The PDK used here is IHP SG13G2 with a modified .lib file: the timing, capacitance and power values were changed, while the .lef, .gds and wire RC files are unchanged. All results below are for the modified .lib, and differ from what the original PDK gives.

### src/rtl/countdown_entry_pkg.sv
// Shared types and constants for the countdown digit-entry controller.
// Key events are encoded as small integers so one priority pick can carry them.
package countdown_pkg;

    localparam int DIGIT_W = 4;
    localparam logic [3:0] MAX_SEC_TENS = 4'd5;

    typedef enum logic [1:0] {
        IDLE,
        EDIT,
        ARMED,
        RUN
    } state_e;

    typedef logic [2:0] key_t;

    localparam key_t KEY_NONE    = 3'd0;
    localparam key_t KEY_CLEAR   = 3'd1;
    localparam key_t KEY_CONFIRM = 3'd2;
    localparam key_t KEY_START   = 3'd3;
    localparam key_t KEY_NUM     = 3'd4;

    function automatic logic is_digit(input logic [3:0] v);
        return v <= 4'd9;
    endfunction

endpackage

### src/rtl/countdown_entry_if.sv
// Keypad/timer side bundle of the countdown entry controller.
// master drives keys and busy; slave is the controller.
interface countdown_entry_if #(
    parameter int NUM_DIGITS = 4
);

    logic                    keydown_start;
    logic                    keydown_confirm;
    logic                    keydown_clear;
    logic                    keydown_num;
    logic [3:0]              num;
    logic                    busy;
    logic [4*NUM_DIGITS-1:0] digits_out;
    logic [3:0]              entry_count;
    logic [4*NUM_DIGITS-1:0] preset;
    logic                    preset_valid;
    logic                    load;
    logic                    start;
    logic                    stop;
    logic                    error;
    logic                    editing;

    modport master (
        output keydown_start,
        output keydown_confirm,
        output keydown_clear,
        output keydown_num,
        output num,
        output busy,
        input  digits_out,
        input  entry_count,
        input  preset,
        input  preset_valid,
        input  load,
        input  start,
        input  stop,
        input  error,
        input  editing
    );

    modport slave (
        input  keydown_start,
        input  keydown_confirm,
        input  keydown_clear,
        input  keydown_num,
        input  num,
        input  busy,
        output digits_out,
        output entry_count,
        output preset,
        output preset_valid,
        output load,
        output start,
        output stop,
        output error,
        output editing
    );

endinterface

### src/rtl/countdown_entry_key_edge.sv
// Rising-edge key detector with fixed priority, plus busy falling-edge detect.
// Key history resets high so a key held across reset never fires.
module key_edge
    import countdown_pkg::*;
(
    input  logic       clk,
    input  logic       rst_n,
    input  logic       kd_clear,
    input  logic       kd_confirm,
    input  logic       kd_start,
    input  logic       kd_num,
    input  logic [3:0] num_i,
    input  logic       busy_i,
    output key_t       key_ev,
    output logic [3:0] key_num,
    output logic       busy_fall
);

    logic [3:0] keys_d, keys_q;
    logic [3:0] rise;
    logic       busy_d, busy_q;

    assign keys_d = {kd_num, kd_start, kd_confirm, kd_clear};
    assign rise   = keys_d & ~keys_q;
    assign busy_d = busy_i;

    always_comb begin
        key_ev = KEY_NONE;
        priority case (1'b1)
            rise[0]: key_ev = KEY_CLEAR;
            rise[1]: key_ev = KEY_CONFIRM;
            rise[2]: key_ev = KEY_START;
            rise[3]: key_ev = KEY_NUM;
            default: key_ev = KEY_NONE;
        endcase
    end

    assign key_num   = num_i;
    assign busy_fall = busy_q & ~busy_i;

    always_ff @(posedge clk or negedge rst_n) begin
        if (!rst_n) begin
            keys_q <= 4'hF;
            busy_q <= 1'b0;
        end else begin
            keys_q <= keys_d;
            busy_q <= busy_d;
        end
    end

endmodule

### src/rtl/countdown_entry.sv
// Digit-entry and arming controller: BCD MM:SS buffer, preset latch,
// and load/start/stop/error pulses toward the countdown timer.
module countdown_entry
    import countdown_pkg::*;
#(
    parameter int NUM_DIGITS = 4
) (
    input  logic               clk,
    input  logic               rst_n,
    countdown_entry_if.slave   bus
);

    localparam int W = DIGIT_W * NUM_DIGITS;
    localparam logic [3:0] MAX_CNT = 4'(NUM_DIGITS);

    key_t       ev;
    logic [3:0] knum;
    logic       busy_fall;

    key_edge u_key_edge (
        .clk        (clk),
        .rst_n      (rst_n),
        .kd_clear   (bus.keydown_clear),
        .kd_confirm (bus.keydown_confirm),
        .kd_start   (bus.keydown_start),
        .kd_num     (bus.keydown_num),
        .num_i      (bus.num),
        .busy_i     (bus.busy),
        .key_ev     (ev),
        .key_num    (knum),
        .busy_fall  (busy_fall)
    );

    state_e       state_d, state_q;
    logic [W-1:0] buf_d, buf_q;
    logic [3:0]   cnt_d, cnt_q;
    logic [W-1:0] preset_d, preset_q;
    logic         pv_d, pv_q;
    logic         load_d, load_q;
    logic         start_d, start_q;
    logic         stop_d, stop_q;
    logic         err_d, err_q;
    logic         edit_d, edit_q;

    logic         digit;
    logic         sec_ok;
    logic [W-1:0] shifted;
    logic [W-1:0] single;

    assign digit   = (ev == KEY_NUM) && is_digit(knum);
    assign sec_ok  = buf_q[7:4] <= MAX_SEC_TENS;
    assign shifted = {buf_q[W-DIGIT_W-1:0], knum};
    assign single  = {{(W-DIGIT_W){1'b0}}, knum};

    always_comb begin
        state_d  = state_q;
        buf_d    = buf_q;
        cnt_d    = cnt_q;
        preset_d = preset_q;
        pv_d     = pv_q;
        load_d   = 1'b0;
        start_d  = 1'b0;
        stop_d   = 1'b0;
        err_d    = 1'b0;
        unique case (state_q)
            IDLE: begin
                if (digit) begin
                    buf_d   = single;
                    cnt_d   = 4'd1;
                    state_d = EDIT;
                end else if (ev == KEY_CONFIRM || ev == KEY_START) begin
                    err_d = 1'b1;
                end
            end
            EDIT: begin
                if (ev == KEY_CLEAR) begin
                    buf_d   = '0;
                    cnt_d   = 4'd0;
                    state_d = IDLE;
                end else if (ev == KEY_CONFIRM) begin
                    if (sec_ok) begin
                        preset_d = buf_q;
                        pv_d     = 1'b1;
                        load_d   = 1'b1;
                        state_d  = ARMED;
                    end else begin
                        err_d = 1'b1;
                    end
                end else if (ev == KEY_START) begin
                    err_d = 1'b1;
                end else if (digit) begin
                    if (cnt_q < MAX_CNT) begin
                        buf_d = shifted;
                        cnt_d = cnt_q + 4'd1;
                    end else begin
                        err_d = 1'b1;
                    end
                end
            end
            ARMED: begin
                if (ev == KEY_CLEAR) begin
                    buf_d   = '0;
                    cnt_d   = 4'd0;
                    pv_d    = 1'b0;
                    state_d = IDLE;
                end else if (ev == KEY_START) begin
                    start_d = 1'b1;
                    state_d = RUN;
                end else if (digit) begin
                    buf_d   = single;
                    cnt_d   = 4'd1;
                    state_d = EDIT;
                end
            end
            RUN: begin
                if (ev == KEY_CLEAR) begin
                    stop_d  = 1'b1;
                    state_d = ARMED;
                end else begin
                    // Timer finishing and a stray key in the same cycle: do both.
                    if (ev == KEY_CONFIRM || ev == KEY_START || digit) begin
                        err_d = 1'b1;
                    end
                    if (busy_fall) begin
                        state_d = ARMED;
                    end
                end
            end
        endcase
        edit_d = (state_d == EDIT);
    end

    always_ff @(posedge clk or negedge rst_n) begin
        if (!rst_n) begin
            state_q  <= IDLE;
            buf_q    <= '0;
            cnt_q    <= 4'd0;
            preset_q <= '0;
            pv_q     <= 1'b0;
            load_q   <= 1'b0;
            start_q  <= 1'b0;
            stop_q   <= 1'b0;
            err_q    <= 1'b0;
            edit_q   <= 1'b0;
        end else begin
            state_q  <= state_d;
            buf_q    <= buf_d;
            cnt_q    <= cnt_d;
            preset_q <= preset_d;
            pv_q     <= pv_d;
            load_q   <= load_d;
            start_q  <= start_d;
            stop_q   <= stop_d;
            err_q    <= err_d;
            edit_q   <= edit_d;
        end
    end

    assign bus.digits_out   = buf_q;
    assign bus.entry_count  = cnt_q;
    assign bus.preset       = preset_q;
    assign bus.preset_valid = pv_q;
    assign bus.load         = load_q;
    assign bus.start        = start_q;
    assign bus.stop         = stop_q;
    assign bus.error        = err_q;
    assign bus.editing      = edit_q;

endmodule

### src/flat_wrapper.sv
// flat-port wrapper written by rule: the top's interface ports become plain ports
module countdown_entry_flat import countdown_pkg::*;
#(
    parameter int NUM_DIGITS = 4
)
  (clk, rst_n, bus_keydown_start, bus_keydown_confirm, bus_keydown_clear, bus_keydown_num, bus_num, bus_busy, bus_digits_out, bus_entry_count, bus_preset, bus_preset_valid, bus_load, bus_start, bus_stop, bus_error, bus_editing);
  countdown_entry_if #(.NUM_DIGITS(NUM_DIGITS)) bus_i ();
  input  logic clk;
  input  logic rst_n;
  input wire logic [$bits(bus_i.keydown_start)-1:0] bus_keydown_start;
  input wire logic [$bits(bus_i.keydown_confirm)-1:0] bus_keydown_confirm;
  input wire logic [$bits(bus_i.keydown_clear)-1:0] bus_keydown_clear;
  input wire logic [$bits(bus_i.keydown_num)-1:0] bus_keydown_num;
  input wire logic [$bits(bus_i.num)-1:0] bus_num;
  input wire logic [$bits(bus_i.busy)-1:0] bus_busy;
  output wire logic [$bits(bus_i.digits_out)-1:0] bus_digits_out;
  output wire logic [$bits(bus_i.entry_count)-1:0] bus_entry_count;
  output wire logic [$bits(bus_i.preset)-1:0] bus_preset;
  output wire logic [$bits(bus_i.preset_valid)-1:0] bus_preset_valid;
  output wire logic [$bits(bus_i.load)-1:0] bus_load;
  output wire logic [$bits(bus_i.start)-1:0] bus_start;
  output wire logic [$bits(bus_i.stop)-1:0] bus_stop;
  output wire logic [$bits(bus_i.error)-1:0] bus_error;
  output wire logic [$bits(bus_i.editing)-1:0] bus_editing;
  assign bus_i.keydown_start = bus_keydown_start;
  assign bus_i.keydown_confirm = bus_keydown_confirm;
  assign bus_i.keydown_clear = bus_keydown_clear;
  assign bus_i.keydown_num = bus_keydown_num;
  assign bus_i.num = bus_num;
  assign bus_i.busy = bus_busy;
  assign bus_digits_out = bus_i.digits_out;
  assign bus_entry_count = bus_i.entry_count;
  assign bus_preset = bus_i.preset;
  assign bus_preset_valid = bus_i.preset_valid;
  assign bus_load = bus_i.load;
  assign bus_start = bus_i.start;
  assign bus_stop = bus_i.stop;
  assign bus_error = bus_i.error;
  assign bus_editing = bus_i.editing;
  countdown_entry #(.NUM_DIGITS(NUM_DIGITS)) u_core (.clk(clk), .rst_n(rst_n), .bus(bus_i));
endmodule
### config.mk
export PLATFORM = ihp-sg13g2
export DESIGN_NAME = countdown_entry_flat
export DESIGN_NICKNAME = d
export VERILOG_FILES = /design/src/rtl/countdown_entry_pkg.sv /design/src/rtl/countdown_entry_if.sv /design/src/rtl/countdown_entry_key_edge.sv /design/src/rtl/countdown_entry.sv /design/src/flat_wrapper.sv
export SDC_FILE = /design/constraint.sdc
export NUM_CORES = 1
export LEC_CHECK = 0
export ABC_AREA = 0
export BUFFER_PORTS_ARGS = -buffer_cell sg13g2_buf_2
export CELL_PAD_IN_SITES_DETAIL_PLACEMENT = 0
export CELL_PAD_IN_SITES_GLOBAL_PLACEMENT = 1
export CORE_UTILIZATION = 43
export DETAILED_ROUTE_END_ITERATION = 8
export LIB_FILES = /design/modified/sg13g2_stdcell_typ_1p20V_25C.lib
export PLACE_DENSITY_LB_ADDON = 0.1
export SLEW_MARGIN = 20
export SYNTH_ARGS = -nofsm -noshare
export SYNTH_HDL_FRONTEND = slang
export SYNTH_SLANG_ARGS = --single-unit
### constraint.sdc
create_clock -name clk -period 1.45 [get_ports clk]
set_clock_uncertainty 0.05 [all_clocks]
set_input_delay 0.0725 -clock clk [delete_from_list [all_inputs] [get_ports clk]]
set_output_delay 0.0725 -clock clk [all_outputs]
set_load 0.01 [all_outputs]
### ihp-sg13g2_excerpts/config.mk
# Excerpt of ihp-sg13g2/config.mk
# The design's config.mk overrides what is set with ?=.
export DONT_USE_CELLS += \
sg13g2_lgcp_1 \
sg13g2_sighold \
sg13g2_slgcp_1 \
sg13g2_dfrbp_2
export MIN_ROUTING_LAYER    ?= Metal2
export MAX_ROUTING_LAYER    ?= Metal5
### ihp-sg13g2_excerpts/tech.lef
# Excerpt of ihp-sg13g2/lef/sg13g2_tech.lef
LAYER Metal2
  TYPE ROUTING ;
  DIRECTION VERTICAL ;
  PITCH 0.48 ;
  WIDTH 0.20 ;
END Metal2
LAYER Metal3
  TYPE ROUTING ;
  DIRECTION HORIZONTAL ;
  PITCH 0.42 ;
  WIDTH 0.20 ;
END Metal3
LAYER Metal4
  TYPE ROUTING ;
  DIRECTION VERTICAL ;
  PITCH 0.48 ;
  WIDTH 0.20 ;
END Metal4
LAYER Metal5
  TYPE ROUTING ;
  DIRECTION HORIZONTAL ;
  PITCH 0.42 ;
  WIDTH 0.20 ;
END Metal5
# Excerpt of ihp-sg13g2/lef/sg13g2_stdcell.lef
SITE CoreSite
  CLASS CORE ;
  SIZE 0.48 BY 3.78 ;
END CoreSite
### ihp-sg13g2_excerpts/setRC.tcl
# Excerpt of ihp-sg13g2/setRC.tcl
# kohm/um and pF/um, for estimates until the routed wires are extracted.
set_layer_rc -layer Metal2 -resistance 2.53519E-03 -capacitance 1.69121E-04
set_layer_rc -layer Metal3 -resistance 1.54329E-03 -capacitance 1.82832E-04
set_layer_rc -layer Metal4 -resistance 6.31424E-04 -capacitance 1.66454E-04
set_layer_rc -layer Metal5 -resistance 6.84051E-04 -capacitance 8.57431E-05
set_wire_rc -signal -resistance 2.07259E-03 -capacitance 1.73072E-04
set_wire_rc -clock -resistance 2.48603E-03 -capacitance 1.44812E-04
### ihp-sg13g2_excerpts/modified/cells.lib
/* modified .lib: these are not the original PDK's values */
/* An excerpt, not the whole library; the values are the modified ones that the flow read. Cells:
   for some kinds of gate, the type with the most total area after synthesis of the first run. Some
   cells of the worst setup path after synthesis of the first run are included. Delay tables are
   given for some arcs of that path, cut to the rows and columns near its slews and loads. Of an
   arc's conditions, only those that set its delay on the path are kept. Further tables are
   examples, with their first few index points only. Everything else is left out. */
/* /design/modified/sg13g2_stdcell_typ_1p20V_25C.lib (modified) */
library (sg13g2_stdcell_typ_1p20V_25C) {
  delay_model : table_lookup;
  capacitive_load_unit (1,pf);
  leakage_power_unit : "1pW";
  time_unit : "1ns";
  voltage_unit : "1V";
  input_threshold_pct_fall : 50;
  input_threshold_pct_rise : 50;
  nom_voltage : 1.2;
  output_threshold_pct_fall : 50;
  output_threshold_pct_rise : 50;
  slew_lower_threshold_pct_fall : 20;
  slew_lower_threshold_pct_rise : 20;
  slew_upper_threshold_pct_fall : 80;
  slew_upper_threshold_pct_rise : 80;
  power_lut_template (POWER_7x7ds1) {
    variable_1 : input_transition_time;
    variable_2 : total_output_net_capacitance;
  }
  lu_table_template (TIMING_DELAY_7x7ds1) {
    variable_1 : input_net_transition;
    variable_2 : total_output_net_capacitance;
  }
  power_lut_template (passive_POWER_7x1ds1) {
    variable_1 : input_transition_time;
  }
  cell (sg13g2_a21oi_1) {
    area : 9.072;
    cell_leakage_power : 46.9356;
    pin (Y) {
      direction : "output";
      function : "!((A1*A2)+B1)";
    }
    pin (A1) {
      direction : "input";
      capacitance : 0.00295364;
    }
    pin (A2) {
      direction : "input";
      capacitance : 0.0029885;
    }
    pin (B1) {
      direction : "input";
      capacitance : 0.00282072;
    }
  }
  cell (sg13g2_a22oi_1) {
    area : 10.8486;
    pin (Y) {
      direction : "output";
      function : "!((A1*A2)+(B1*B2))";
      timing () {
        related_pin : "B1";
        timing_sense : negative_unate;
        timing_type : combinational;
        when : "(A1 * !A2)";
        cell_rise (TIMING_DELAY_7x7ds1) {
          index_1 ("0.0186, 0.0966");
          index_2 ("0.001, 0.0234");
          values ( \
            "0.0638537, 0.211999", \
            "0.0981048, 0.252254" \
          );
        }
      }
    }
    pin (A1) {
      direction : "input";
      capacitance : 0.00304154;
    }
    pin (A2) {
      direction : "input";
      capacitance : 0.00303378;
    }
    pin (B1) {
      direction : "input";
      capacitance : 0.00297711;
    }
    pin (B2) {
      direction : "input";
      capacitance : 0.00295508;
    }
  }
  cell (sg13g2_and2_1) {
    area : 9.072;
    cell_leakage_power : 50.9157;
    pin (X) {
      direction : "output";
      function : "(A*B)";
      timing () {
        related_pin : "A";
        timing_sense : positive_unate;
        timing_type : combinational;
        cell_rise (TIMING_DELAY_7x7ds1) {
          index_1 ("0.0186, 0.0966, 0.174");
          index_2 ("0.001, 0.0234");
          values ( \
            "0.0689494, 0.140485", \
            "0.102427, 0.174975", \
            "0.124395, 0.197803" \
          );
        }
      }
    }
    pin (A) {
      direction : "input";
      capacitance : 0.00236458;
    }
    pin (B) {
      direction : "input";
      capacitance : 0.00235859;
    }
  }
  cell (sg13g2_buf_4) {
    area : 14.5152;
    cell_leakage_power : 185.545;
    pin (X) {
      direction : "output";
      function : "A";
    }
    pin (A) {
      direction : "input";
      capacitance : 0.00440556;
    }
  }
  cell (sg13g2_buf_8) {
    area : 23.5872;
    pin (X) {
      direction : "output";
      function : "A";
      timing () {
        related_pin : "A";
        timing_sense : positive_unate;
        timing_type : combinational;
        cell_rise (TIMING_DELAY_7x7ds1) {
          index_1 ("0.0186, 0.0966, 0.174");
          index_2 ("0.001, 0.1872");
          values ( \
            "0.0458137, 0.105543", \
            "0.0768164, 0.13751", \
            "0.0969863, 0.15929" \
          );
        }
      }
    }
    pin (A) {
      direction : "input";
      capacitance : 0.0101933;
    }
  }
  cell (sg13g2_dfrbpq_1) {
    area : 48.9888;
    cell_leakage_power : 250.153;
    pin (Q) {
      direction : "output";
      function : "IQ";
      timing () {
        related_pin : "CLK";
        timing_sense : non_unate;
        timing_type : rising_edge;
        cell_fall (TIMING_DELAY_7x7ds1) {
          index_1 ("0.0186, 0.0966");
          index_2 ("0.001, 0.0234, 0.039");
          values ( \
            "0.137314, 0.186115, 0.216921", \
            "0.170786, 0.219699, 0.250627" \
          );
        }
      }
    }
    pin (CLK) {
      direction : "input";
      capacitance : 0.00271429;
      internal_power () {
        rise_power (passive_POWER_7x1ds1) {
          index_1 ("0.0186, 0.0966, 0.174");
          values ( \
            "0.015576, 0.0150313, 0.0150685" \
          );
        }
      }
    }
    pin (D) {
      direction : "input";
      capacitance : 0.00139123;
    }
    pin (RESET_B) {
      direction : "input";
      capacitance : 0.00498493;
    }
    ff (IQ,IQN) {
      clear : "RESET_B'";
      clocked_on : "CLK";
      next_state : "D";
    }
  }
  cell (sg13g2_inv_1) {
    area : 5.4432;
    cell_leakage_power : 37.8019;
    pin (Y) {
      direction : "output";
      function : "!(A)";
      timing () {
        related_pin : "A";
        timing_sense : negative_unate;
        timing_type : combinational;
        cell_rise (TIMING_DELAY_7x7ds1) {
          index_1 ("0.0186, 0.0966, 0.174");
          index_2 ("0.001, 0.0234");
          values ( \
            "0.0154235, 0.0636727", \
            "0.0298751, 0.0955342", \
            "0.0370945, 0.120773" \
          );
        }
      }
    }
    pin (A) {
      direction : "input";
      capacitance : 0.00367034;
    }
  }
  cell (sg13g2_mux2_1) {
    area : 18.144;
    cell_leakage_power : 128.096;
    pin (X) {
      direction : "output";
      function : "(!S*A0)+(S*A1)";
      timing () {
        related_pin : "A0";
        timing_sense : positive_unate;
        timing_type : combinational;
        cell_rise (TIMING_DELAY_7x7ds1) {
          index_1 ("0.0186, 0.0966");
          index_2 ("0.001, 0.0234");
          values ( \
            "0.0676534, 0.128128", \
            "0.0980647, 0.158824" \
          );
        }
      }
      internal_power () {
        related_pin : "S";
        rise_power (POWER_7x7ds1) {
          index_1 ("0.0186, 0.0966, 0.174");
          index_2 ("0.001, 0.0234");
          values ( \
            "0.00943984, 0.00983566", \
            "0.00934485, 0.0097206", \
            "0.0093124, 0.00961452" \
          );
        }
      }
    }
    pin (A0) {
      direction : "input";
      capacitance : 0.00322544;
    }
    pin (A1) {
      direction : "input";
      capacitance : 0.00334615;
    }
    pin (S) {
      direction : "input";
      capacitance : 0.00585836;
    }
  }
  cell (sg13g2_nand2_1) {
    area : 7.2576;
    cell_leakage_power : 33.3107;
    pin (Y) {
      direction : "output";
      function : "!(A*B)";
    }
    pin (A) {
      direction : "input";
      capacitance : 0.00331882;
    }
    pin (B) {
      direction : "input";
      capacitance : 0.00342484;
    }
  }
  cell (sg13g2_nand4_1) {
    area : 10.8864;
    pin (Y) {
      direction : "output";
      function : "!(A*B*C*D)";
      timing () {
        related_pin : "C";
        timing_sense : negative_unate;
        timing_type : combinational;
        cell_fall (TIMING_DELAY_7x7ds1) {
          index_1 ("0.0186, 0.0966, 0.174, 0.3294");
          index_2 ("0.001, 0.0234");
          values ( \
            "0.0712707, 0.231403", \
            "0.094356, 0.258392", \
            "0.110487, 0.281853", \
            "0.134313, 0.323992" \
          );
        }
      }
    }
    pin (A) {
      direction : "input";
      capacitance : 0.00330168;
    }
    pin (B) {
      direction : "input";
      capacitance : 0.00346189;
    }
    pin (C) {
      direction : "input";
      capacitance : 0.00348343;
    }
    pin (D) {
      direction : "input";
      capacitance : 0.00344924;
    }
  }
  cell (sg13g2_nor2_1) {
    area : 7.2576;
    cell_leakage_power : 45.6079;
    pin (Y) {
      direction : "output";
      function : "!(A+B)";
      timing () {
        related_pin : "A";
        timing_sense : negative_unate;
        timing_type : combinational;
        cell_rise (TIMING_DELAY_7x7ds1) {
          index_1 ("0.0186, 0.0966");
          index_2 ("0.001, 0.0234, 0.039");
          values ( \
            "0.0302025, 0.1245, 0.189141", \
            "0.0472396, 0.146909, 0.211767" \
          );
        }
      }
    }
    pin (A) {
      direction : "input";
      capacitance : 0.00370963;
    }
    pin (B) {
      direction : "input";
      capacitance : 0.00356125;
    }
  }
  cell (sg13g2_o21ai_1) {
    area : 9.072;
    cell_leakage_power : 46.8568;
    pin (Y) {
      direction : "output";
      function : "!((A1+A2)*B1)";
      timing () {
        related_pin : "A2";
        timing_sense : negative_unate;
        timing_type : combinational;
        cell_fall (TIMING_DELAY_7x7ds1) {
          index_1 ("0.0186, 0.0966");
          index_2 ("0.001, 0.0234");
          values ( \
            "0.0349969, 0.118969", \
            "0.0556834, 0.150179" \
          );
        }
      }
      internal_power () {
        related_pin : "B1";
        rise_power (POWER_7x7ds1) {
          index_1 ("0.0186, 0.0966");
          index_2 ("0.001, 0.0234");
          values ( \
            "0.00220946, 0.00287948", \
            "0.00200937, 0.00257155" \
          );
        }
      }
    }
    pin (A1) {
      direction : "input";
      capacitance : 0.00300068;
    }
    pin (A2) {
      direction : "input";
      capacitance : 0.00297313;
    }
    pin (B1) {
      direction : "input";
      capacitance : 0.00285657;
    }
  }
  cell (sg13g2_or3_1) {
    area : 12.7008;
    cell_leakage_power : 43.8923;
    pin (X) {
      direction : "output";
      function : "(A+B+C)";
      timing () {
        related_pin : "A";
        timing_sense : positive_unate;
        timing_type : combinational;
        cell_rise (TIMING_DELAY_7x7ds1) {
          index_1 ("0.0186, 0.0966");
          index_2 ("0.001, 0.0234, 0.039");
          values ( \
            "0.0542274, 0.111045, 0.147762", \
            "0.0885713, 0.145721, 0.182403" \
          );
        }
      }
    }
    pin (A) {
      direction : "input";
      capacitance : 0.00272394;
    }
    pin (B) {
      direction : "input";
      capacitance : 0.00265401;
    }
    pin (C) {
      direction : "input";
      capacitance : 0.00252323;
    }
  }
}
# results with the modified .lib
; Yosys cells after proc, flatten, opt, wreduce, memory -nomap -nowiden
; Index checks and enable logic that the tools add are counted.
[totals]
in_bits = 11
regBits = 49
[classes]
order_cmp = 3
eq_ne = 17
bitwise = 5
mux = 56
n_addsub = 1
n_reduce_logical = 9
[op_table]
columns = op, count
row1 = $mux W16, 8
row2 = $pmux W16 S3, 1
row3 = $mux W4, 8
row4 = $mux W1, 23
row5 = $mux W2, 8
row6 = $mux W3, 4
row7 = $pmux W4 S3, 1
row8 = $ne A3 B3 Y1 const B, 3
row9 = $pmux W2 S4, 1
row10 = $eq A3 B2 Y1 const B, 2
row11 = $ne A2 B1 Y1 const B, 3
row12 = $ne A3 B1 Y1 const B, 2
row13 = $reduce_and A6 Y1, 1
row14 = $reduce_and A5 Y1, 1
row15 = $add A4 B1 Y4 const B, 1
row16 = $and A4 B4 Y4, 1
row17 = $eq A2 B1 Y1 const B, 2
row18 = $eq A2 B2 Y1 const B, 2
row19 = $le A4 B3 Y1 const B, 1
row20 = $le A4 B4 Y1 const B, 1
row21 = $lt A4 B3 Y1 const B, 1
row22 = $not A4 Y4, 1
row23 = $reduce_and A4 Y1, 1
row24 = $eq A3 B1 Y1 const B, 1
row25 = 11 further kinds, 13

; Depth between registers and ports, before layout
; Gate-level depths: netlist of the first run.
[logic_depth]
ltp_word = 13
mapped_depth = 7

; Modules after synthesis
; From an unflattened synthesis of the first run, not the netlist that was laid out.
[unflattened]
hier_cells = 194
area_unflattened_um2 = 3801.0
[by_module_without_submodules]
columns = module, area_per_inst_um2, n_inst, cells_per_inst
row1 = countdown_entry, 3429.1, 1, 173
row2 = key_edge, 371.9, 1, 21

; Worst setup path after synthesis of the first run
; OpenSTA, ideal clock, no wires.
[synth_timing]
path_kind = reg-to-reg
startpoint = register u_core.u_key_edge.keys_q[1]
endpoint = register u_core.buf_q[5] (netlist: u_core.bus.digits_out[5])
path_slack_ns = 0.389
period_less_slack_ns = 1.061
t_required_ns = 1.293
arrival_time_ns = 0.904
stages_incl_launch_ff = 8
path_buffers = 3
cell_sequence = dfrbpq_1 > a22oi_1 > nand4_1 > buf_4 > a221oi_1 > buf_4 > buf_8 > o21ai_1
[synth_via]
elab_chain_cells = 10
elab_cells_between_ends = 20
cone_classes = 9 x eq/ne / 7 x mux / 2 x bitwise / 2 x reduce/logical
[synth_rtl]
columns = item, line_no
row1 = from (decl), countdown_entry_key_edge.sv:19  ; logic [3:0] keys_d, keys_q;
row2 = from (signal assigned), countdown_entry_key_edge.sv:46  ; keys_q <= keys_d;
row3 = $not A4 Y4 (*), countdown_entry_key_edge.sv:24  ; assign rise = keys_d & ~keys_q;
row4 = $and A4 B4 Y4 (*), countdown_entry_key_edge.sv:24
row5 = $mux W3 (*) (2 in a row), countdown_entry_key_edge.sv:29  ; priority case (1'b1)
row6 = $eq A3 B3 Y1, countdown_entry.sv:50  ; assign digit = (ev == KEY_NUM) && is_digit(knum);
row7 = $logic_and A1 B1 Y1, countdown_entry.sv:50
row8 = $mux W16 (2 in a row), -
row9 = $mux W16, countdown_entry.sv:101  ; if (ev == KEY_CLEAR) begin
row10 = $pmux W16 S3, countdown_entry.sv:65  ; unique case (state_q)
row11 = to (signal assigned), countdown_entry.sv:147  ; buf_q <= buf_d;
row12 = to (decl), countdown_entry.sv:35  ; logic [W-1:0] buf_d, buf_q;
; Mark *: on every way between the ends. The rest lies on a longest branch, timed or not. The select of a mux whose other input is x is not followed.
; A chain may end at the register's enable or synchronous reset.

; Worst setup path in the final report of the first run
[layout_timing]
startpoint = input bus_keydown_start
endpoint = register u_core.buf_q[4] (netlist: u_core.bus.digits_out[4])
[layout_via]
elab_chain_cells = 10
elab_cells_between_ends = 20
cone_classes = 9 x eq/ne / 8 x mux / 1 x bitwise / 2 x reduce/logical
[layout_rtl]
columns = item, line_no
row1 = from (decl), flat_wrapper.sv:10  ; input wire logic [$bits(bus_i.keydown_start)-1:0] bus_keydown_start;
row2 = $and A4 B4 Y4 (*), countdown_entry_key_edge.sv:24
row3 = $mux W3 (*) (3 in a row), countdown_entry_key_edge.sv:29
row4 = $eq A3 B3 Y1, countdown_entry.sv:50
row5 = $logic_and A1 B1 Y1, countdown_entry.sv:50
row6 = $mux W16 (2 in a row), -
row7 = $mux W16, countdown_entry.sv:101
row8 = $pmux W16 S3, countdown_entry.sv:65
; Marks and branches as above.

; The excerpt's cells in the synthesized netlist of the first run
[synth_cell_usage]
columns = lib_cell, count, area_um2
row1 = dfrbpq_1, 49, 2400.5
row2 = mux2_1, 15, 272.2
row3 = o21ai_1, 25, 226.8
row4 = nand2_1, 22, 159.7
row5 = inv_1, 25, 136.1
row6 = nor2_1, 9, 65.3
row7 = a21oi_1, 7, 63.5
row8 = buf_4, 3, 43.5
row9 = nand4_1, 3, 32.7
row10 = and2_1, 3, 27.2
row11 = buf_8, 1, 23.6
row12 = or3_1, 1, 12.7
row13 = a22oi_1, 1, 10.8
row14 = types not in the excerpt (11), 24, 243.1
row15 = total, 188, 3717.7

; Cell delays on the worst setup path before layout of the first run
; OpenSTA, ideal clock, no wires.
[synth_path_start]
path_kind = reg-to-reg
launch_clk_at_ns = 0.0000
[synth_path_arcs]
columns = lib_cell, pins, edges, in_slew_ns, fanout, load_pF, arc_delay_ns, out_arrival_ns
row1 = dfrbpq_1, CLK->Q, rise->fall, 0.0000, 3, 0.0095, 0.1478, 0.1478
row2 = a22oi_1, B1->Y, fall->rise, 0.0346, 3, 0.0109, 0.1371, 0.2849
row3 = nand4_1, C->Y, rise->fall, 0.1472, 1, 0.0042, 0.1292, 0.4140
row4 = buf_4, A->X, fall->fall, 0.0844, 8, 0.0263, 0.0917, 0.5057
row5 = a221oi_1, B2->Y, fall->rise, 0.0301, 1, 0.0046, 0.1609, 0.6666
row6 = buf_4, A->X, rise->rise, 0.1423, 10, 0.0380, 0.1322, 0.7988
row7 = buf_8, A->X, rise->rise, 0.0480, 10, 0.0314, 0.0673, 0.8661
row8 = o21ai_1, A2->Y, rise->fall, 0.0249, 1, 0.0014, 0.0382, 0.9043
[synth_path_end]
arrival_time_ns = 0.9043
t_required_ns = 1.2932
path_slack_ns = 0.3889

# results with the modified .lib
==> metrics.md, run 1 <==
| Metric | Value |
|---|---|
| Outcome | `complete, no violations` |
| FF/Latch Area | `about 2400 sq um` |
| Reg2reg path depth | `5` |
| Clock root buffer | `buf_4` |
| Nets@finish | `~290` |
| Antenna-violating nets left | `0` |
| Initial antenna violation count | `0` |
| CTS resizes | `0` |
| Ports | `between 50 and 60` |
| Worst reg2reg endpoint | `u_core.bus.preset[12]` |
| Die Width | `approximately 130 microns` |
| Hpwl dp | `~5200 microns` |
| Initial DRT Pass Iterations | `4` |
| Final WS setup | `0.174 ns` |
| Average cell area after synthesis | `19.8 sq um` |
| Avg WL per Cell | `roughly 24 microns` |
| Slew Limit Headroom | `between 80 and 90%` |
| CTS clk-pin slew, worst paths | `0.04 ns` |
| Sum Neg Setup Slack | `0 ns` |
| Critical path class | `in -> reg` |
| Row count | `24` |
| Final setup viols | `0` |
| CTS H-tree depth | `3` |
| F_max | `784 MHz` |
| Drt total wl | `slightly below 7000 microns` |
| Critical Path RT | `between 1 and 1.5 ns` |
| Sequential fraction of the synthesis area | `~65%` |
| Global Route Usage Sum | `under 10%` |
| Leakage power figure | `108 nW` |
| Synth warn | `1` |
| Drt initial violations | `54` |
| Clock Sinks | `49` |
| Number of fill cells in the layout | `between 400 and 500` |
| Crit end category | `flop` |
| Global-route wire length before repair | `roughly 11000 microns` |
| Overflow after GRT | `0` |
| RSZ-0062 raised after global routing | `no` |
| Ant. Diodes | `0` |
| Slew Viols, Final | `0` |
| Critical-path maximum fanout | `8` |
| # Taps | `0` |
| Area of the multi-input gates | `~1100 sq um` |
| Overall power | `4.19 mW` |
| Largest net degree at the start of global routing | `9` |
| CTS tree | `done` |
| Final Critical Period | `1.28 ns` |
| Core area | `approximately 8400 sq um` |
| Residual DRC | `0` |
| Final Cell Area | `roughly 4600 sq um` |
| Max-Cap Viols | `0` |
| Worst-margin pin slew | `0.280 ns` |
| Maximum vdd drop | `around 10000 uV` |
| Post-Synthesis Cells | `188` |
| Total CTS buffers | `9` |
| Most used DFF post-synth | `dfrbpq_1` |
| Final Cycle Share | `about 88%` |
| Hold Fails Final Rpt | `0` |
| Area growth from synthesis to layout | `23.7%` |
| Placer congestion estimate | `approximately 0.5` |
| Port Buffers | `52` |
| Via count | `1595` |
| CTS max path bufs | `2` |
| Die Ht | `between 100 and 150 microns` |
| Pwr dens | `911 nW/um^2` |
| Worst min path class | `in -> async` |
| Post-DP Area | `between 4000 and 5000 sq um` |
| Count of different cell masters after synthesis | `24` |
| Cell Area, Synth | `~3700 sq um` |
| Arrival @ worst endpoint | `roughly 1.3 ns` |
| Via/cell ratio | `roughly 5.7` |
| Die ar. | `16400 sq um` |
| Synth Net Count | `199` |
| Max-fanout violation count | `0` |
| CP Launch Type | `input port` |
| Number of global-route vias before repair | `1654` |
| Setup WS pre-CTS | `about 0.12 ns` |
| Reg2Reg Setup Slack | `between 0.2 and 0.25 ns` |
| Later-pin clock latency in the skew report | `roughly 0.19 ns` |
| Seq cells post-synth | `between 40 and 50` |
| Layout cell share with drive strength beyond 1 | `between 20% and 30%` |
| RR Startpoint | `u_core.bus.digits_out[5]` |
| Initial Util | `44.2%` |
## worst max-delay path, stage by stage
cell,delay [ns]
dlygate4sd3_1,0.30
buf_2,0.07
a22oi_1,0.15
nand3_1,0.14
nand2b_1,0.10
a221oi_1,0.16
buf_2,0.11
buf_1,0.13
o21ai_1,0.07
## final cells by class
| type | instances | area share [%] |
|---|---|---|
| flip-flops and latches | 49 | 52.2 |
| multi-input cells | 108 | 23.9 |
| clock buffers | 16 | 3.95 |
| inverters | 25 | 2.96 |
| repair buffers | 83 | 17.0 |
## registers in the layout, indices dropped and copies added (netlist names)
name	flops
u_core.bus.stop	1
u_core.bus.error	1
u_core.state_q	2
u_core.bus.digits_out	16
u_core.bus.editing	1
u_core.bus.load	1
u_core.u_key_edge.keys_q	4
u_core.bus.preset_valid	1
u_core.bus.preset	16
u_core.bus.start	1
u_core.u_key_edge.busy_q	1
u_core.bus.entry_count	4
## cells in the final DEF, fill, tap and decap left out, types with 4 or more instances in the layout
cell | netlist | routed
buf_2 | 1 | 54
dfrbpq_1 | 49 | 49
buf_1 | 1 | 27
inv_1 | 25 | 25
o21ai_1 | 25 | 25
nand2_1 | 22 | 22
mux2_1 | 15 | 15
nor2_1 | 9 | 9
buf_4 | 3 | 9
dlygate4sd3_1 | 0 | 9
a21oi_1 | 7 | 7
nand3_1 | 4 | 4
nor2b_1 | 4 | 4
## stage by stage
step,cells,hold slack (ns),util (%)
after floorplan,188,0.0512,-
after global routing,281,0.0160,54.7
after detailed placement,255,0.105,50.7
after global placement,255,0.105,50.7
final,281,0.0293,54.7
after CTS,280,0.0292,54.6
## power by group
| group | internal [mW] | switching (mW) |
|---|---|---|
| Sequential | 2.92 | 0.0943 |
| Combinational | 0.267 | 0.241 |
| Clock | 0.374 | 0.294 |
## synth_stat cells (4+ instances only)
library cell  count  area [sq um]
nand2_1          22           160
o21ai_1          25           227
mux2_1           15           272
dfrbpq_1         49          2400
nor2b_1           4          36.3
nor2_1            9          65.3
inv_1            25           136
nand3_1           4          36.3
a21oi_1           7          63.5
## worst max-delay path by stage
stage / endpoint / slack (ns) / startpoint
after floorplan: u_core.bus.digits_out[5] / 0.39 / u_core.u_key_edge.keys_q[1]
after global placement: u_core.bus.preset[9] / 0.24 / u_core.bus.digits_out[5]
after detailed placement: u_core.bus.digits_out[4] / 0.12 / u_core.u_key_edge.keys_q[1]
after CTS: u_core.bus.digits_out[4] / 0.05 / bus_keydown_start
after global routing: u_core.bus.digits_out[4] / 0.1 / bus_keydown_confirm
final: u_core.bus.digits_out[4] / 0.17 / bus_keydown_start
## cells by family (layout without fill, tap and decap cells)
kind of cell	after synthesis	count (layout)	synth area share, %
flops	49	49	64.6
mux	15	15	7.32
compound gates	38	38	9.91
buf+inv	31	124	5.91
simple gates	55	55	12.3
## layer usage
layer / vias up / share of wire [%] / global-route usage [%] / routed length [microns]
Metal3: 22 / 45 / 9.33 / 3080
Metal1: 841 / - / - / -
Metal4: 0 / 1.2 / 0 / 84
Metal2: 732 / 53 / 15.3 / 3600
Metal5: - / 0 / 0 / 0
## repair_timing
action | in CTS | in global routing
hold buffers | 9 | 0
setup endpoints to repair | 0 | 7
setup buffers | 0 | 1
endpoints found under the hold margin | 9 | 0
Power figures use the tool's default switching activity.
==> inputs of run 2 (changes only) <==
Settings changed: CORE_UTILIZATION 43 to 33.
# results with the modified .lib
==> run 2 against run 1 <==
  * Fmax fell by 1.5%
  * Critical path depth stayed put
  * Global-route usage down 0.98 points
  * Combinational power down 2%
  * Register-to-register slack hardly changed
  * Clock-buffer cell count unchanged
  * Setup slack got worse by 0.020 ns
  * Highest routed layer unchanged
==> metrics.md, run 2 (synthesis gave the netlist of run 1 again) <==
| Metric | Value |
|---|---|
| Outcome | `complete, no violations` |
| Drt total wl | `~7000 microns` |
| Layout cell share with drive strength beyond 1 | `approximately 23%` |
| Nets@finish | `between 200 and 300` |
| Hold Fails Final Rpt | `0` |
| Residual DRC | `0` |
| Drt initial violations | `75` |
| CTS tree | `done` |
| Later-pin clock latency in the skew report | `~0.19 ns` |
| Via count | `~1500` |
| Placer congestion estimate | `approximately 0.49` |
| Row count | `27` |
| Sum Neg Setup Slack | `0 ns` |
| Maximum vdd drop | `4360 uV` |
| Commonest non-fill, non-tap cell in the layout | `buf_2` |
| Worst min path class | `reg -> reg` |
| CTS resizes | `0` |
| Reg2reg path depth | `7` |
| Post-CTS setup buffer count | `0` |
| Reg2Reg Setup Slack | `roughly 0.23 ns` |
| Initial DRT Pass Iterations | `4` |
| Leakage power figure | `roughly 170 nW` |
| Final Critical Period | `~1.3 ns` |
| Overall power | `about 4.2 mW` |
| Die Ht | `roughly 140 microns` |
| Setup WS pre-CTS | `0.223 ns` |
| Ant. Diodes | `0` |
| Initial Util | `around 34%` |
| Critical path class | `in -> reg` |
| Largest net degree at the start of global routing | `9` |
| Initial antenna violation count | `0` |
| Port Buffers | `52` |
| Final Cell Area | `approximately 4600 sq um` |
| Placed Cells | `about 260` |
| Hold slack | `0.183 ns` |
| Max-Cap Viols | `0` |
| F_max | `a little under 800 MHz` |
| Hold path startpoint | `u_core.bus.preset[7]` |
| Most frequent cells in the layout | `buf_2 (55), dfrbpq_1 (49), inv_1 (25), o21ai_1 (25), buf_1 (25)` |
| Hold depth | `1` |
| Area growth from synthesis to layout | `24.0%` |
| Clock root buffer | `buf_4` |
| CTS H-tree depth | `3` |
| Ports | `53` |
| RSZ-0062 raised after global routing | `no` |
| Finished Core Util | `around 43%` |
| Avg WL per Cell | `about 25 microns` |
| Global-route wire length before repair | `roughly 11000 microns` |
| Worst reg2reg endpoint | `u_core.bus.digits_out[11]` |
| Critical Path RT | `roughly 1.5 ns` |
| Via/cell ratio | `approximately 5.4` |
| RR Startpoint | `u_core.u_key_edge.keys_q[1]` |
| Metal3 wire length | `about 3300 microns` |
| Final WS setup | `~0.15 ns` |
| Overflow after GRT | `0` |
| Core area | `roughly 11000 sq um` |
| Post-DP Area | `between 4000 and 5000 sq um` |
| Max-fanout violation count | `0` |
| Number of fill cells in the layout | `660` |
| Hold EP | `u_core.bus.preset[7]` |
| Die Width | `roughly 140 microns` |
| Final Cycle Share | `roughly nine tenths` |
| Slew Viols, Final | `0` |
| Global Route Usage Sum | `approximately 5.0%` |
| Arrival @ worst endpoint | `around 1.3 ns` |
| Pwr dens | `908 nW/um^2` |
| Number of global-route vias before repair | `approximately 1700` |
| Slew Limit Headroom | `90.4%` |
| Antenna-violating nets left | `0` |
| Critical-path maximum fanout | `6` |
| CP Launch Type | `input port` |
| Total CTS buffers | `9` |
| CTS max path bufs | `2` |
| Worst-margin pin slew | `~0.24 ns` |
| Hpwl dp | `5310 microns` |
| Fin cells | `about 280` |
| CTS clk-pin slew, worst paths | `approximately 0.04 ns` |
| # Taps | `0` |
| Die ar. | `between 15000 and 20000 sq um` |
| Final setup viols | `0` |
| Metal2 Wirelength | `roughly 3600 microns` |
| Crit end category | `flop` |
| Metal4 Routed Length | `about 48 microns` |
| Clock Sinks | `49` |
## run 2: critical path, cell delays in order
cell and delay, ns:
dlygate4sd3_1 0.30, buf_2 0.07, a22oi_1 0.15, nand3_1 0.12, nand2b_1 0.09, a221oi_1 0.25, buf_1 0.13, buf_2 0.10
o21ai_1 0.05
## run 2: power breakdown
group,total (mW),internal (mW),switching (mW)
registers,3.01,2.92,0.0928
clock network,0.677,0.374,0.303
logic,0.497,0.265,0.232
total,4.19,3.56,0.627
## run 2: area by class of cell
class | instances | area, sq um | share of cell area, %
Sequential cell | 49 | 2400 | 52.1
Multi-Input combinational cell | 108 | 1100 | 23.8
Timing Repair Buffer | 83 | 793 | 17.2
Clock buffer | 16 | 181 | 3.94
Inverter | 25 | 136 | 2.95
## run 2: routing by layer
| layer | up-vias | track usage [%] | part of all wire, % |
|---|---|---|---|
| Metal4 | 0 | 0 | 0.69 |
| Metal5 | - | 0 | 0 |
| Metal2 | 675 | 12.0 | 52 |
| Metal1 | 841 | - | - |
| Metal3 | 11 | 8.45 | 47 |
## run 2: worst max-delay path by stage
stage               slack, ns                         from                   endpoint  cells after the start
floorplan                0.39  u_core.u_key_edge.keys_q[1]   u_core.bus.digits_out[5]                      7
global placement         0.28  u_core.u_key_edge.keys_q[1]  u_core.bus.digits_out[15]                      7
detailed placement       0.22  u_core.u_key_edge.keys_q[1]  u_core.bus.digits_out[11]                      7
CTS                      0.15          bus_keydown_confirm  u_core.bus.digits_out[15]                      9
global route             0.05            bus_keydown_start  u_core.bus.digits_out[10]                      9
finish                   0.15            bus_keydown_start  u_core.bus.digits_out[11]                      9
## run 2: repair_timing
action                                  CTS  global route
hold buffers                              9             1
endpoints found under the setup margin    0             0
hold endpoints to repair                  9             4
==> inputs of run 3 (changes only) <==
Settings changed: BUFFER_PORTS_ARGS -buffer_cell sg13g2_buf_2 to not set, DONT_BUFFER_PORTS set to 1.
# results with the modified .lib
==> run 3 against run 2 <==
  * Clock power decreased by 1%
  * Hold slack worse by 0.089 ns
  * Highest routed layer unchanged
  * Non-clock buffer count decreased by 52
  * Die area unchanged
  * Routed wire length is 0.80% lower
  * Cell count decreased by 19%
  * Via count is 12% lower
  * Critical path depth decreased by 2
  * Flip-flop and latch count is the same
==> metrics.md, run 3 (synthesis gave the netlist of run 1 again) <==
| Metric | Value |
|---|---|
| Maximum vdd drop | `7620 uV` |
| Hpwl dp | `4810 microns` |
| Nets@finish | `235` |
| Arrival @ worst endpoint | `1.28 ns` |
| Slew Limit Headroom | `slightly above 90%` |
| Clock root buffer | `buf_4` |
| Critical Path RT | `1.49 ns` |
| Crit end category | `flop` |
| Outcome | `complete, no violations` |
| Placer congestion estimate | `between 0.5 and 0.6` |
| Port Buffers | `0` |
| Ports | `53` |
| Post-DP Area | `about 3700 sq um` |
| Area growth from synthesis to layout | `11.4%` |
| RSZ-0062 raised after global routing | `no` |
| CTS tree | `done` |
| Via/cell ratio | `a little under 6` |
| Avg WL per Cell | `a little over 30 microns` |
| Metal3 wire length | `3380 microns` |
| CTS resizes | `0` |
| Worst-margin pin slew | `roughly 0.19 ns` |
| Row count | `27` |
| Commonest non-fill, non-tap cell in the layout | `dfrbpq_1` |
| Max Used Layer | `Metal4` |
| Die Ht | `~140 microns` |
| Global-route wire length before repair | `between 10000 and 15000 microns` |
| Total CTS buffers | `9` |
| Cell family with most CP delay | `compound AO/OA/AOI/OAI gates` |
| Clock Power Share | `between 10% and 20%` |
| Hold Fails Final Rpt | `0` |
| Number of global-route vias before repair | `roughly 1500` |
| CP Launch Type | `flop` |
| Drt total wl | `6920 microns` |
| Initial antenna violation count | `0` |
| Number of fill cells in the layout | `approximately 690` |
| Leakage power figure | `about 170 nW` |
| CP dominant cell by count | `buf_1` |
| Max-fanout violation count | `0` |
| Initial DRT Pass Iterations | `4` |
| Largest net degree at the start of global routing | `50` |
| NetSw | `between 600 and 700 uW` |
| # Taps | `0` |
| F_max | `808 MHz` |
| Metal2 Wirelength | `~3500 microns` |
| Reg power frac | `roughly 76%` |
| Metal4 Routed Length | `around 15 microns` |
| Sum Neg Setup Slack | `0 ns` |
| Worst min path class | `in -> reg` |
| Most frequent cells in the layout | `dfrbpq_1 (49), buf_1 (26), inv_1 (25), o21ai_1 (25), nand2_1 (22)` |
| Slew Viols, Final | `0` |
| Global Route Usage Sum | `slightly below 5%` |
| Die ar. | `19900 sq um` |
| Pwr dens | `around 980 nW/um^2` |
| CTS H-tree depth | `3` |
| CTS max path bufs | `2` |
| Antenna-violating nets left | `0` |
| Switch share | `14.8%` |
| Via count | `~1300` |
| Overflow after GRT | `0` |
| Final Cycle Share | `~85%` |
| Reg2Reg Setup Slack | `~0.21 ns` |
| Core area | `10800 sq um` |
| Final setup viols | `0` |
| Internal power | `roughly 3.4 mW` |
| Final Cell Area | `~4100 sq um` |
| Slowest cell on crit path | `dfrbpq_1` |
| Drt initial violations | `54` |
| CTS clk-pin slew, worst paths | `~0.040 ns` |
| Residual DRC | `0` |
| Clock Sinks | `49` |
| Die Width | `between 100 and 150 microns` |
| Comb power frac | `7.9%` |
| Initial Util | `34.5%` |
| CP bufs+invs | `2` |
| CP max stage delay | `about 0.17 ns` |
| Max-Cap Viols | `0` |
| Final Critical Period | `~1.2 ns` |
| Later-pin clock latency in the skew report | `0.19 ns` |
| Critical path class | `reg -> reg` |
| Crit path cell chain | `a22oi_1, nand3_1, nand2b_1, a221oi_1, buf_1, buf_1, o21ai_1` |
| Layout cell share with drive strength beyond 1 | `around 5.2%` |
| Critical-path maximum fanout | `8` |
| Ant. Diodes | `0` |
## run 3: cell count changes in the layout (fill, tap and decap cells not counted), sizes merged
cell	delta
buf	-52
## run 3: metal layers
layer   vias up  GRT usage (%)
Metal1      740              -
Metal2      601           11.1
Metal3        7           8.86
Metal4        0              0
Metal5        -              0
## run 3: power by group through the flow
stage | clock network [mW] | registers [mW] | logic [mW]
after floorplan | 0 | 3.06 | 0.230
after global placement | 0 | 3.10 | 0.274
after detailed placement | 0 | 3.10 | 0.271
after CTS | 0.688 | 3.08 | 0.313
after global routing | 0.739 | 3.08 | 0.359
final | 0.668 | 3.06 | 0.318
## run 3: cell type report
class | instances | area, sq um | area share (%)
clock buffer | 16 | 181 | 4.38
multi-input combinational | 108 | 1100 | 26.5
inverter | 25 | 136 | 3.29
sequential | 49 | 2400 | 58.0
timing repair buffer | 31 | 325 | 7.84
## run 3: per-stage QoR
step	power (mW)	util, %	instances	setup WS [ns]	hold slack [ns]
6_report	4.05	38.4	229	0.212	0.0937
5_1_grt	4.18	38.4	229	0.0666	0.0877
4_1_cts	4.08	37.9	221	0.127	0.0940
3_5_place_dp	3.37	34.7	195	0.216	0.0516
3_3_place_gp	3.37	34.7	195	0.244	0.0516
2_1_floorplan	3.29	-	188	0.389	0.0512
## run 3: worst paths after layout
check                                                  from                          end  depth (start not counted)
min in group asynchronous                             rst_n  u_core.u_key_edge.keys_q[3]                          1
worst max register to register  u_core.u_key_edge.keys_q[1]     u_core.bus.digits_out[2]                          7
worst max-delay path            u_core.u_key_edge.keys_q[1]     u_core.bus.digits_out[2]                          7
worst min register to register         u_core.bus.preset[7]         u_core.bus.preset[7]                          1
worst min-delay path                    bus_keydown_confirm         u_core.bus.preset[4]                          3
max in group asynchronous                             rst_n     u_core.bus.digits_out[3]                          4
## run 3: worst register-to-register path, stage delays in order, from the launching register on
cell      delay, ns
dfrbpq_1       0.17
a22oi_1        0.15
nand3_1        0.13
nand2b_1       0.10
a221oi_1       0.17
buf_1          0.14
buf_1          0.16
o21ai_1        0.07
## run 3: what timing repair did
item / 4_1_cts / 5_1_grt
setup buffers: 0 / 0
endpoints found under the hold margin: 59 / 0
hold buffers: 10 / 0
